<file path="src/rtl/pc_gen_if.sv">
// rtl/pc_gen_if.sv - decode/control to fetch-PC generator signal bundle
interface pc_gen_if #(
  parameter int WIDTH = 32
);
  logic             stall_i;
  logic             exc_req_i;
  logic [2:0]       npc_sel_i;
  logic [15:0]      offset_i;
  logic [25:0]      irrelative_i;
  logic [WIDTH-1:0] register_i;
  logic             link_i;
  logic [WIDTH-1:0] pc_o;
  logic [WIDTH-1:0] pc_plus4_o;
  logic [WIDTH-1:0] npc_o;
  logic             ras_empty_o;
  logic             addr_err_o;

  // Decode/control side: drives selects and targets, observes the PC.
  modport master (
    output stall_i, exc_req_i, npc_sel_i, offset_i, irrelative_i, register_i, link_i,
    input  pc_o, pc_plus4_o, npc_o, ras_empty_o, addr_err_o
  );

  // PC generator side.
  modport slave (
    input  stall_i, exc_req_i, npc_sel_i, offset_i, irrelative_i, register_i, link_i,
    output pc_o, pc_plus4_o, npc_o, ras_empty_o, addr_err_o
  );
endinterface

</file>
<file path="src/rtl/pc_gen.sv">
// rtl/pc_gen.sv - fetch PC generator with circular return-address stack
module pc_gen #(
  parameter int               WIDTH     = 32,
  parameter logic [WIDTH-1:0] RESET_PC  = 32'h0000_3000,
  parameter logic [WIDTH-1:0] EXC_VEC   = 32'h0000_4180,
  parameter int               RAS_DEPTH = 4
) (
  input logic       clk,
  input logic       rst,
  pc_gen_if.slave   bus
);
  localparam int PW = (RAS_DEPTH > 1) ? $clog2(RAS_DEPTH) : 1;
  localparam int CW = $clog2(RAS_DEPTH + 1);
  localparam logic [CW-1:0] CNT_FULL = CW'(RAS_DEPTH);

  localparam logic [2:0] SEL_REL = 3'd1;
  localparam logic [2:0] SEL_IRR = 3'd2;
  localparam logic [2:0] SEL_REG = 3'd3;
  localparam logic [2:0] SEL_RET = 3'd4;

  logic [WIDTH-1:0] pc_q, pc_d;
  logic             addr_err_q, addr_err_d;
  logic [PW-1:0]    top_q, top_d;
  logic [CW-1:0]    cnt_q, cnt_d;
  logic [WIDTH-1:0] ras_q [RAS_DEPTH];

  logic [WIDTH-1:0] pc_plus4;
  logic [WIDTH-1:0] rel_tgt;
  logic [WIDTH-1:0] irr_tgt;
  logic [WIDTH-1:0] raw_tgt;
  logic [WIDTH-1:0] target;
  logic [WIDTH-1:0] npc;
  logic             is_indirect;
  logic             ras_empty;
  logic             advance;
  logic             push;
  logic             pop;
  logic [PW-1:0]    wr_idx;

  // Target selection, priority resolution and RAS pointer next-state.
  always_comb begin
    pc_plus4    = pc_q + WIDTH'(4);
    rel_tgt     = pc_plus4 + {{(WIDTH-18){bus.offset_i[15]}}, bus.offset_i, 2'b00};
    irr_tgt     = {pc_q[WIDTH-1:28], bus.irrelative_i, 2'b00};
    ras_empty   = (cnt_q == '0);
    raw_tgt     = bus.register_i;
    target      = pc_plus4;
    is_indirect = 1'b0;

    case (bus.npc_sel_i)
      SEL_REL: target = rel_tgt;
      SEL_IRR: target = irr_tgt;
      SEL_REG: is_indirect = 1'b1;
      SEL_RET: begin
        is_indirect = 1'b1;
        // An empty stack falls back to the register operand without popping.
        if (!ras_empty) raw_tgt = ras_q[top_q];
      end
      default: target = pc_plus4;
    endcase

    if (is_indirect) target = {raw_tgt[WIDTH-1:2], 2'b00};

    advance = !bus.exc_req_i && !bus.stall_i;
    push    = advance && bus.link_i;
    pop     = advance && (bus.npc_sel_i == SEL_RET) && !ras_empty;

    if (bus.exc_req_i)    npc = EXC_VEC;
    else if (bus.stall_i) npc = pc_q;
    else                  npc = target;
    pc_d = npc;

    if (bus.exc_req_i)    addr_err_d = 1'b0;
    else if (bus.stall_i) addr_err_d = addr_err_q;
    else                  addr_err_d = is_indirect && (raw_tgt[1:0] != 2'b00);

    // Call+return on the same edge replaces the top in place.
    top_d  = top_q;
    cnt_d  = cnt_q;
    wr_idx = top_q + PW'(1);
    if (push && pop) begin
      wr_idx = top_q;
    end else if (push) begin
      top_d = top_q + PW'(1);
      if (cnt_q != CNT_FULL) cnt_d = cnt_q + CW'(1);
    end else if (pop) begin
      top_d = top_q - PW'(1);
      cnt_d = cnt_q - CW'(1);
    end
  end

  // PC, error flag and stack pointers; reset may arrive at any time.
  always_ff @(posedge clk or posedge rst) begin
    if (rst) begin
      pc_q       <= RESET_PC;
      addr_err_q <= 1'b0;
      top_q      <= '0;
      cnt_q      <= '0;
    end else begin
      pc_q       <= pc_d;
      addr_err_q <= addr_err_d;
      top_q      <= top_d;
      cnt_q      <= cnt_d;
    end
  end

  // Stack contents carry no reset; validity is tracked by cnt_q alone.
  always_ff @(posedge clk) begin
    if (push) ras_q[wr_idx] <= pc_plus4;
  end

  assign bus.pc_o        = pc_q;
  assign bus.pc_plus4_o  = pc_plus4;
  assign bus.npc_o       = npc;
  assign bus.ras_empty_o = ras_empty;
  assign bus.addr_err_o  = addr_err_q;
endmodule
</file>
<file path="src/flat_wrapper.sv">
// flat-port wrapper written by rule: the top's interface ports become plain ports
module pc_gen_flat 
#(
  parameter int               WIDTH     = 32,
  parameter logic [WIDTH-1:0] RESET_PC  = 32'h0000_3000,
  parameter logic [WIDTH-1:0] EXC_VEC   = 32'h0000_4180,
  parameter int               RAS_DEPTH = 4
)
  (clk, rst, bus_stall_i, bus_exc_req_i, bus_npc_sel_i, bus_offset_i, bus_irrelative_i, bus_register_i, bus_link_i, bus_pc_o, bus_pc_plus4_o, bus_npc_o, bus_ras_empty_o, bus_addr_err_o);
  pc_gen_if #(.WIDTH(WIDTH)) bus_i ();
  input logic clk;
  input logic rst;
  input wire logic [$bits(bus_i.stall_i)-1:0] bus_stall_i;
  input wire logic [$bits(bus_i.exc_req_i)-1:0] bus_exc_req_i;
  input wire logic [$bits(bus_i.npc_sel_i)-1:0] bus_npc_sel_i;
  input wire logic [$bits(bus_i.offset_i)-1:0] bus_offset_i;
  input wire logic [$bits(bus_i.irrelative_i)-1:0] bus_irrelative_i;
  input wire logic [$bits(bus_i.register_i)-1:0] bus_register_i;
  input wire logic [$bits(bus_i.link_i)-1:0] bus_link_i;
  output wire logic [$bits(bus_i.pc_o)-1:0] bus_pc_o;
  output wire logic [$bits(bus_i.pc_plus4_o)-1:0] bus_pc_plus4_o;
  output wire logic [$bits(bus_i.npc_o)-1:0] bus_npc_o;
  output wire logic [$bits(bus_i.ras_empty_o)-1:0] bus_ras_empty_o;
  output wire logic [$bits(bus_i.addr_err_o)-1:0] bus_addr_err_o;
  assign bus_i.stall_i = bus_stall_i;
  assign bus_i.exc_req_i = bus_exc_req_i;
  assign bus_i.npc_sel_i = bus_npc_sel_i;
  assign bus_i.offset_i = bus_offset_i;
  assign bus_i.irrelative_i = bus_irrelative_i;
  assign bus_i.register_i = bus_register_i;
  assign bus_i.link_i = bus_link_i;
  assign bus_pc_o = bus_i.pc_o;
  assign bus_pc_plus4_o = bus_i.pc_plus4_o;
  assign bus_npc_o = bus_i.npc_o;
  assign bus_ras_empty_o = bus_i.ras_empty_o;
  assign bus_addr_err_o = bus_i.addr_err_o;
  pc_gen #(.WIDTH(WIDTH), .RESET_PC(RESET_PC), .EXC_VEC(EXC_VEC), .RAS_DEPTH(RAS_DEPTH)) u_core (.clk(clk), .rst(rst), .bus(bus_i));
endmodule
</file>
<file path="config.mk">
export PLATFORM = asap7
export DESIGN_NAME = pc_gen_flat
export DESIGN_NICKNAME = d
export VERILOG_FILES = /design/src/rtl/pc_gen_if.sv /design/src/rtl/pc_gen.sv /design/src/flat_wrapper.sv
export SDC_FILE = /design/constraint.sdc
export NUM_CORES = 1
export LEC_CHECK = 0
export BUFFER_PORTS_ARGS = -buffer_cell BUFx2_ASAP7_75t_R
export CORE_MARGIN = 2.5
export CORE_UTILIZATION = 50
export CORNER = TC
export DETAILED_ROUTE_END_ITERATION = 10
export MAX_ROUTING_LAYER = M5
export PLACE_DENSITY = 0.72
export SLEW_MARGIN = 5
export SYNTH_ARGS = -nofsm -noshare
export SYNTH_HDL_FRONTEND = slang
export SYNTH_SLANG_ARGS = --single-unit
</file>
<file path="constraint.sdc">
# times in ps, capacitances in fF
create_clock -name clk -period 1335 [get_ports clk]
set_input_delay 267 -clock clk [delete_from_list [all_inputs] [get_ports clk]]
set_output_delay 267 -clock clk [all_outputs]
set_load 3 [all_outputs]
</file>
---- Word level (Yosys, flattened, before mapping) ----
Memories as Yosys holds them, arrays and structs flattened.
Cells that the tools add are included.
operators by class
  reductions and logical operators ........ 15
  equal/unequal tests ..................... 7
  bitwise gates (word level) .............. 1
  add/subtract/negate cells ............... 6
  mux-type cells .......................... 17
operators with widths
  operator                                                                 number
  32-bit two-way mux                                                       5
  32-bit case mux with 2 select lines                                      1
  32-bit by 3-bit adder with 32-bit output, second input constant          1
  32-bit adder                                                             1
  3-bit two-way mux                                                        3
  3-bit by 2-bit == test with 1-bit output, second input constant          2
  1-bit logical AND                                                        6
  2-bit two-way mux                                                        3
  1-bit two-way mux                                                        5
  2-bit nonzero test                                                       2
  3-bit by 1-bit adder with 3-bit output, second input constant            1
  3-bit by 1-bit == test with 1-bit output, second input constant          1
  3-bit == test, second input constant                                     1
  1-bit logical NOT                                                        3
  3-bit logical NOT                                                        1
  3-bit inequality test, second input constant                             1
  3-bit AND reduction                                                      1
  3-bit by 1-bit subtractor with 3-bit output, second input constant       1
  2-bit by 1-bit adder with 2-bit output, second input constant            1
  2-bit by 1-bit inequality test with 1-bit output, second input constant  1
  2-bit inequality test, second input constant                             1
  2-bit AND reduction                                                      1
  2-bit OR reduction                                                       1
  2-bit by 1-bit subtractor with 2-bit output, second input constant       1
  1-bit inverter                                                           1
storage, ports and cells
  memories ................................ 1
  logic and storage cells ................. 51
  bits of input ports ..................... 82
  register bits ........................... 38
  bits in writable memories ............... 128
memory list
  memory        words  bits a word  rd ports  clocked after Yosys merged registers in  wr ports  line          text
  u_core.ras_q  4      32           1         0                                        1         pc_gen.sv:25  logic [WIDTH-1:0] ras_q [RAS_DEPTH];

---- Logic depth before layout (Yosys ltp) ----
Gate-level depths: netlist of run 1.
  word-level depth ........................ 7
  depth in mapped cells ................... 15

---- Worst setup path after synthesis of run 1 ----
Ideal clock, no wire load.
  path kind ............................... input-to-output
  start point ............................. input port bus_offset_i[0]
  end point ............................... output port bus_npc_o[27]
  data arrival time ....................... 684.4 ps
  cell stages on the path ................. 14
  path slack .............................. 383.6 ps
  path buffers ............................ 0
  cells stage by stage .................... AND2x2 > FAx1 > INVx1 > FAx1 > AO211x2 > AO32x1 > AOI22x1 > OA31x2 > AO21x2 > AO32x1 > OR4x1 > AO31x2 > AO221x1 > AO222x2
between the ends
  longest elaborated chain between the ends .. 5
RTL lines
  what                                 line                text
  start: declaration                   flat_wrapper.sv:16  input wire logic [$bits(bus_i.offset_i)-1:0] bus_offset_i;
  32-bit adder                         pc_gen.sv:43        rel_tgt = pc_plus4 + {{(WIDTH-18){bus.offset_i[15]}}, bus.offset_i, 2'b00};
  32-bit case mux with 2 select lines  pc_gen.sv:50        case (bus.npc_sel_i)
  32-bit two-way mux                   pc_gen.sv:62        if (is_indirect) target = {raw_tgt[WIDTH-1:2], 2'b00};
  32-bit two-way mux                   pc_gen.sv:69        else if (bus.stall_i) npc = pc_q;
  32-bit two-way mux                   pc_gen.sv:68        if (bus.exc_req_i) npc = EXC_VEC;
  end: declaration                     flat_wrapper.sv:22  output wire logic [$bits(bus_i.npc_o)-1:0] bus_npc_o;
Every way passes these cells.

---- Final worst setup path of run 1 ----
  start point ............................. register u_core.pc_q[2] (netlist: u_core.bus.pc_o[2])
  end point ............................... output port bus_npc_o[27]
between the ends
  longest elaborated chain between the ends .. 6
RTL lines
  what                                        line           text
  start: declaration                          pc_gen.sv:21   logic [WIDTH-1:0] pc_q, pc_d;
  start signal: assignment                    pc_gen.sv:100  pc_q <= pc_d;
  32-bit by 3-bit adder with 32-bit output *  pc_gen.sv:42   pc_plus4 = pc_q + WIDTH'(4);
  32-bit adder                                pc_gen.sv:43
  32-bit case mux with 2 select lines *       pc_gen.sv:50
  32-bit two-way mux *                        pc_gen.sv:62
  32-bit two-way mux *                        pc_gen.sv:69
  32-bit two-way mux *                        pc_gen.sv:68
Every way passes the cells marked *; elsewhere a longest branch is shown, timed or not.

==> results of run 1 <==
[worst reg2reg max path, stage by stage, from the launching register on]
cell                     delay (ps)
DFFASRHQNx1_ASAP7_75t_R         106
OR5x1_ASAP7_75t_R                61
BUFx3_ASAP7_75t_R                46
OR2x2_ASAP7_75t_R                59
OR3x1_ASAP7_75t_R                72
OR2x2_ASAP7_75t_R                52
NAND2x1_ASAP7_75t_R              24
INVx1_ASAP7_75t_R                37
OR3x1_ASAP7_75t_R                45
OR4x1_ASAP7_75t_R                47
AO31x2_ASAP7_75t_R               22
AO221x1_ASAP7_75t_R              33
AO222x2_ASAP7_75t_R              47
[how the worst max path moves through the flow]
stage / slack, ps / cells after the start / to
after floorplan: 384 / 14 / bus_npc_o[27]
after global placement: 313 / 16 / bus_npc_o[27]
after detailed placement: 312 / 16 / bus_npc_o[27]
after CTS: 310 / 16 / bus_npc_o[27]
after global routing: 284 / 13 / bus_npc_o[27]
final: 303 / 13 / bus_npc_o[27]
[final cells by class]
cell class / count / area, um^2
inverters: 133 / 5.83
repair buffers: 191 / 14.2
clock inverters: 12 / 2.49
tie cells: 38 / 1.66
fillers: 1893 / 155
clock buffers: 20 / 4.42
flip-flops and latches: 166 / 51.7
multi-input cells: 1067 / 113
well taps: 138 / 4.02
[cells by family after synthesis]
family	synth area share [%]
buffers and inverters	8.41
DFF	28.8
AOI/OAI and AO/OA	32.5
other	0.0243
and+or+nand+nor	24.7
xor gates and xnor gates	5.02
adders and majority gates	0.592
[layout by cell type, fill, tap and decap left out, types with 11 or more instances in the layout]
cell type and instances:
AND3x1_ASAP7_75t_R 37, DFFASRHQNx1_ASAP7_75t_R 38, BUFx3_ASAP7_75t_R 11, AOI22x1_ASAP7_75t_R 11, OA21x2_ASAP7_75t_R 72, NOR3x1_ASAP7_75t_R 13, OAI21x1_ASAP7_75t_R 29, OR2x2_ASAP7_75t_R 37
TIEHIx1_ASAP7_75t_R 38, INVx1_ASAP7_75t_R 132, OR4x1_ASAP7_75t_R 30, OA211x2_ASAP7_75t_R 74, AOI21x1_ASAP7_75t_R 20, OR3x1_ASAP7_75t_R 50, AO221x1_ASAP7_75t_R 31, AO22x1_ASAP7_75t_R 17
DFFHQNx1_ASAP7_75t_R 128, AO21x1_ASAP7_75t_R 205, NAND2x1_ASAP7_75t_R 111, BUFx10_ASAP7_75t_R 16, AO32x1_ASAP7_75t_R 20, AND2x2_ASAP7_75t_R 84, XNOR2x2_ASAP7_75t_R 47, BUFx2_ASAP7_75t_R 179
NOR2x1_ASAP7_75t_R 97
[sequential cells by signal, summed over array words and instances, names as in the netlist]
signal and count:
u_core.cnt_q 3, u_core.bus.pc_o 32, u_core.top_q 2, u_core.ras_q 128, u_core.bus.addr_err_o 1
[Yosys cell counts, drive strengths merged (4+ instances only)]
| library cell | count | share of area (%) |
|---|---|---|
| NAND2 | 111 | 5.4 |
| AO31 | 8 | 1.0 |
| AO21 | 206 | 10 |
| AO22 | 17 | 1.2 |
| OR4 | 30 | 1.7 |
| DFFHQN | 128 | 21 |
| BUF | 120 | 5.2 |
| OR3 | 51 | 2.5 |
| AOI22 | 11 | 0.89 |
| OR5 | 4 | 0.26 |
| AND5 | 7 | 0.45 |
| INV | 133 | 3.2 |
| AOI211 | 8 | 0.78 |
| NOR3 | 13 | 1.2 |
| AND2 | 84 | 4.1 |
| AND3 | 37 | 1.8 |
| XNOR2 | 50 | 4.5 |
| OAI21 | 29 | 1.9 |
| OA211 | 74 | 4.8 |
| AND4 | 8 | 0.45 |
| NOR2 | 98 | 4.8 |
| MAJ | 5 | 0.36 |
| XOR2 | 6 | 0.53 |
| AO32 | 20 | 1.3 |
| DFFASRHQN | 38 | 8.0 |
| AOI221 | 5 | 0.57 |
| AOI21 | 20 | 1.3 |
| OA21 | 72 | 4.1 |
| OA31 | 6 | 0.73 |
| AO221 | 31 | 2.5 |
| OR2 | 37 | 1.8 |
[report_power, final]
part	internal, mW	switching [mW]	total, mW
Combinational	0.162	0.155	0.316
Sequential	0.238	0.0421	0.280
Clock	0.0765	0.0684	0.145
Total	0.476	0.265	0.741
[per-layer routing]
layer | global-route usage (%) | vias up
M5 | 3.31 | 0
M3 | 20.7 | 1141
M7 | - | -
M2 | 24.2 | 8006
M1 | - | 5429
M4 | 2.79 | 164
M6 | - | 0
[stage by stage]
stage / total power, mW / setup slack, ps / cells / util [%] / hold WS (ps)
final: 0.741 / 303 / 1765 / 56.0 / 64.6
after floorplan: 0.561 / 384 / 1524 / - / 62.8
after detailed placement: 0.598 / 312 / 1733 / 54.1 / 64.5
after CTS: 0.740 / 310 / 1765 / 56.0 / 64.9
after global placement: 0.596 / 313 / 1733 / 54.1 / 64.1
after global routing: 0.765 / 284 / 1765 / 56.0 / 65.8
==> results, run 1 <==
- The worst setup path is launched from a flip-flop.
- The clock sink count is ~170.
- The sequential cell area fraction in the yosys report is 28.8%.
- Subtracting the final worst setup slack from the clock period gives 1032 ps.
- Of the available clock period, the critical path in the final layout requires 77.3%.
- Between clock sinks in the finished design, the worst skew comes to between 6 and 7 ps.
- Hold repair after CTS inserted 0 buffers.
- Buffers placed on the I/O ports in this run total 179.
- The required time of the critical path is 1068 ps.
- The cell area after layout is 197 um^2.
- The final antenna-violating net count is 0.
- Setup repair after global routing left no endpoint under its margin.
- The detailed placement HPWL is approximately 3900 um.
- For this configuration, the core starts out at a cell density of 51.1%.
- The signal arrival time at the worst endpoint is 765 ps.
- In this run the count of I/O pins placed on the die edge is 180.
- For this run, the number of Yosys warnings is 1.
- The final weighted congestion of routability-driven global placement is between 0.6 and 0.7.
- The aggregate global-route resource usage is 13.6%.
- Detailed routing placed a total of approximately 2500 um of wire on M3.
- Synthesis inferred about 170 register bits.
- Adding up every negative setup slack in the final design gives 0 ps.
- The gate count of the mapped netlist is 1487.
- The first global-routing pass estimated 7630 um of wire.
- Counting cells, the worst reg-to-reg path comes to 12.
- TritonCTS built the clock tree.
- In this run the most critical hold path is launched from u_core.ras_q[3][13].
- The core region is 352 um^2.
- The maximum VDD drop is 1190 uV.
- After the first detailed-routing iteration, the DRC count stood at 444.
- The detailed router put a total of 1890 um of wire on M2.
- Setup violations remaining at the end of the flow were counted as 0.
- After detailed routing, the average wire length per cell comes to between 2 and 3 um.
- At the pin with the least slew margin, the transition time is between 200 and 250 ps.
- The source-to-sink clock delay at the later pin of the worst-skew pair is 88 ps.
- The distinct cell type count of the synthesized netlist is 48.
- For flop-to-flop paths, the worst setup slack is a little under 700 ps.
- Summed over all layers, the global routing overflow is 0.
- The initialized floorplan defines 69 standard-cell rows.
- The average instance area after synthesis is 0.121 um^2.
- The vertical die dimension is 24.0 um.
- The via count of the first global-routing pass is 12700.
- The critical path is of the flip-flop to output port type.
- The class of the tightest hold or removal check is flip-flop to flip-flop.
- Together, buffers and inverters on the worst path number 3.
- Of all nets on the critical path, the largest fanout is 29.
- The worst reg2reg path endpoint is u_core.bus.pc_o[27].
- Counting flops with an async set or reset pin after synthesis yields a share of roughly 23%.
- For this run, design rule violations remaining after detail routing come to 0.
- On the critical path, the stage with the largest delay is an instance of DFFASRHQNx1_ASAP7_75t_R.
- The relative max-transition margin is 22.0%.
- The most used flip-flop cell after synthesis is DFFHQNx1_ASAP7_75t_R.
- Cells with a size suffix above 1 make up a little over a third of the layout.
- Across all layers, the routed design uses 14700 vias.
- The final number of max-transition violations came to 0.
- The worst setup path startpoint is u_core.bus.pc_o[2].
- The number of violations of the max-capacitance limit is 0.
- The synthesis-to-layout area growth is 9.68%.
- The number of gates resized after CTS was 0.
- Wire segments on M4 add up to 638 um in the final route.
- The number of nets in the final layout is 1698.
- The clock input transition at the sequential cells of the worst setup and hold paths is approximately 18 ps.
- Counting the buffers created by CTS gives 17.
- For this run, the detailed router's first-pass iteration total came to 4.
- The longest clock path from root to sink contains 2 buffers.
- The worst-case hold path end point is u_core.ras_q[3][13].
- The cell family with the largest share of critical-path delay is simple AND/OR/NAND/NOR gates.
- The chip width is ~24 um.
- Post-CTS timing repair inserted 0 buffers for setup.
- The number of endpoints with negative hold slack in the final report was 0.
- The flow ran to the end, and the final reports show no timing, DRC or antenna violations.
- The die area is 574 um^2.
- The clock root buffer is BUFx4_ASAP7_75t_R.
- The start of the worst register-to-register path is u_core.bus.pc_o[2].
- The fmax is 0.969 GHz.
- The top routing layer in use is M5.
- The H-tree was split into 4 levels.
- In this design, the stage delay of the slowest critical-path cell is 106 ps.
- The hold path depth is 2.
- STA classifies the critical path endpoint as an output port.
- The largest net degree at the start of global routing is 106.
- The power density normalized to cell area is 3760 nW/um^2.
- Once placement finished, the instance area stood at roughly 190 um^2.
- The repair_antennas step left the layout with diodes totalling 0.
- The netlist area before placement is 180 um^2.
- The leakage power figure is 165 nW.
- The total wirelength of the detailed-routed design is 5250 um.
- In the routed layout, each cell is associated on average with a via count of ~8.4.
- Traced cell by cell, the critical path runs through OR5x1, BUFx3, OR2x2, OR3x1, OR2x2, NAND2x1, INVx1, OR3x1, OR4x1, AO31x2, AO221x1, AO222x2, BUFx2.
(Power assumes the default switching activity.)
==> inputs of run 2 (changes only) <==
- PLACE_DENSITY: 0.72 -> 0.75
- clock period: 1335 -> 930 ps (I/O delays scaled with it)
==> run 2 against run 1 <==
Net effect: first-iteration DRC count grew 5.4%; clock skew grew 0.16 ps; utilization shrank 0.079 points; hold slack lost 0.082 ps; final cell count grew 0.23%; worst setup slack lost 280 ps; routed wire length grew 0.27%.
==> results, run 2 (same netlist as run 1, synthesis figures left out) <==
- The run finished with clean final reports.
- The chip width is roughly 24 um.
- After detailed placement, the design holds a cell count of 1737.
- The maximum VDD drop is 1700 uV.
- The effective utilization at floorplan is 51.1%.
- The average routed wire per standard cell is 2.97 um.
- The worst path uses 97.7% of the clock period.
- Entering global routing, the biggest net connects 61 pins.
- The detailed placement HPWL is slightly below 4000 um.
- The fraction of final layout cells sized beyond drive strength 1 is between 30 and 40%.
- In the routed design, unresolved DRC markers number 0.
- The violation count after the first detailed-route iteration is 468.
- After the last flow step, the layout net total stands at 1702.
- The worst register-to-register path begins at u_core.bus.pc_o[4].
- The cell family with the largest share of critical-path delay is simple AND/OR/NAND/NOR gates.
- Setup violations remaining at the end of the flow were counted as 0.
- The clock sink count is around 170.
- The worst reg2reg path endpoint is u_core.bus.pc_o[27].
- The critical path is of the flip-flop to output port type.
- The standard-cell row count is 69.
- The critical path goes through OR5x2, OR2x2, OR3x1, OR2x2, NAND2x1, INVx1, OR3x1, OR4x1, AO31x2, AO221x1, AO222x2, BUFx2.
- The first global-routing pass estimated around 7700 um of wire.
- The later pin in the worst-skew pair is clocked with a latency of between 80 and 90 ps.
- The final number of max-transition violations is 0.
- The total wirelength of the detailed-routed design is 5260 um.
- The register containing the most flip-flops in the final layout is u_core.ras_q.
- Clock-pin slew was measured on the worst setup and hold paths at 18 ps.
- Total power for the finished layout comes to 1.04 mW.
- Measured against its own limit, the worst slew margin works out to 19.6%.
- The flip-flop count of the largest register, all copies and words added is 128.
- The placement-stage worst setup slack is roughly 70 ps.
- The combined buffer and inverter count along the critical path is 2.
- The worst hold path begins at u_core.ras_q[0][0].
- The power density normalized to cell area is 5300 nW/um^2.
- Leaving out fill and tap cells, the most frequent cells in the layout are 205 x AO21x1_ASAP7_75t_R, 179 x BUFx2_ASAP7_75t_R, 132 x INVx1_ASAP7_75t_R, 128 x DFFHQNx1_ASAP7_75t_R, 111 x NAND2x1_ASAP7_75t_R.
- The kind of start point of the critical path is a flip-flop.
- The cell at the slowest stage of the critical path is OR5x2_ASAP7_75t_R.
- The final antenna-violating net count is 0.
- The sum of overflow across all layers after global routing is 0.
- For hold timing, the worst endpoint is u_core.ras_q[0][0].
- In this run the count of I/O pins placed on the die edge is 180.
- Setup slack closes at 21.3 ps.
- The slack of the worst reg-to-reg path is 314 ps.
- The number of hold-repair buffers added at the cts stage is 0.
- CTS built an H-tree with a depth of 4.
- The vertical die dimension is approximately 24 um.
- STA puts the critical path data arrival time at around 720 ps.
- The congestion estimate from routability-driven global placement came to about 0.66.
- Across every metal layer, demand over resource in global routing totals 13.7%.
- The clock tree from TritonCTS is done.
- The number of endpoints with negative hold slack in the final report is 0.
- The detailed-routing iteration count for the pre-antenna-repair pass is 4.
- The clock root buffer is BUFx4_ASAP7_75t_R.
- Buffers inserted during clock tree synthesis total 17.
- The core region is 352 um^2.
- In this run the tool buffered the top-level ports with roughly 180 buffer cells.
- The fmax is 1.10 GHz.
- The maximum single-stage delay on the critical path is 95 ps.
- Clock skew on the completed layout was measured at 6.27 ps.
- The diode insertion count for antenna repair is 0.
- The required time of the critical path is about 740 ps.
- The worst path in the final design needs a cycle of 909 ps, including I/O delays and setup.
- The class of the tightest hold or removal check is flip-flop to flip-flop.
- In this run the worst path has a maximum fanout of 14.
- Counting instances, the worst hold path has a depth of 2.
- The final cell count without fillers is 1769.
- The die covers 574 um^2.
- The synthesis-to-layout area growth is 9.52%.
- The slew at the pin closest to its max-slew limit is 257 ps.
- After detailed routing, the number of vias per cell comes to 8.47.
- Setup repair after global routing left no endpoint under its margin.
- The tool flagged a number of max-cap violations equal to 0.
- The total negative setup slack is 0 ps.
- In this run the static leakage power is ~160 nW.
- The cell depth of the worst flop-to-flop path is 11.
- The via count of the first global-routing pass is 13000.
- The maximum clock path buffer count is 2.
- The total number of vias is roughly 15000.
- The library cell used most frequently in the layout, excluding fill and tap cells, is AO21x1_ASAP7_75t_R.
- The kind of capture point of the worst setup path is an output port.
[run 2: through the flow]
step | cell area [um^2] | hold WS [ps] | util (%)
floorplan | 182 | 62.8 | -
global placement | 191 | 64.5 | 54.2
detailed placement | 191 | 64.0 | 54.2
CTS | 197 | 64.4 | 56.0
global route | 197 | 66.1 | 56.0
finish | 197 | 64.5 | 56.0
[run 2: cell type report]
cell class / instances / area, um^2
Tie cell: 38 / 1.66
Multi-Input combinational cell: 1067 / 113
Tap cell: 138 / 4.02
Clock inverter: 13 / 2.52
Timing Repair Buffer: 195 / 14.6
Fill cell: 1887 / 155
Sequential cell: 166 / 51.7
Clock buffer: 19 / 3.69
Inverter: 133 / 5.83
[run 2: timing repair]
action,4_1_cts,5_1_grt
gates resized for setup,0,1
setup endpoints to repair,0,3
setup buffers,0,0
[run 2: how the worst max path moves through the flow]
stage	slack, ps	end	from	cells past startpoint
after global routing	6	bus_npc_o[30]	u_core.bus.pc_o[4]	12
after CTS	11	bus_npc_o[30]	u_core.bus.pc_o[4]	12
final	21	bus_npc_o[27]	u_core.bus.pc_o[4]	12
after floorplan	141	bus_npc_o[27]	bus_offset_i[0]	14
after global placement	73	bus_npc_o[27]	bus_offset_i[0]	16
after detailed placement	70	bus_npc_o[27]	bus_offset_i[0]	16
[run 2: worst register-to-register path: stages, from the launching register on]
cell	delay [ps]
DFFASRHQNx1_ASAP7_75t_R	90
OR5x2_ASAP7_75t_R	95
OR2x2_ASAP7_75t_R	53
OR3x1_ASAP7_75t_R	71
OR2x2_ASAP7_75t_R	49
NAND2x1_ASAP7_75t_R	23
INVx1_ASAP7_75t_R	36
OR3x1_ASAP7_75t_R	43
OR4x1_ASAP7_75t_R	46
AO31x2_ASAP7_75t_R	22
AO221x1_ASAP7_75t_R	32
AO222x2_ASAP7_75t_R	47
[run 2: routing by layer]
layer  GRT usage (%)  wire length [um]  vias up
M7                 -                 0        -
M6                 -                 0        0
M5              3.12               256        0
M4              3.67               712      200
M3              21.0              2500     1260
M2              23.2              1790     8083
M1                 -                 -     5435
[run 2: where the power goes]
part	total, mW	internal, mW	leakage, nW	switching [mW]
Combinational	0.460	0.232	122	0.228
Clock	0.185	0.0904	7.12	0.0941
Sequential	0.400	0.342	34.9	0.0578
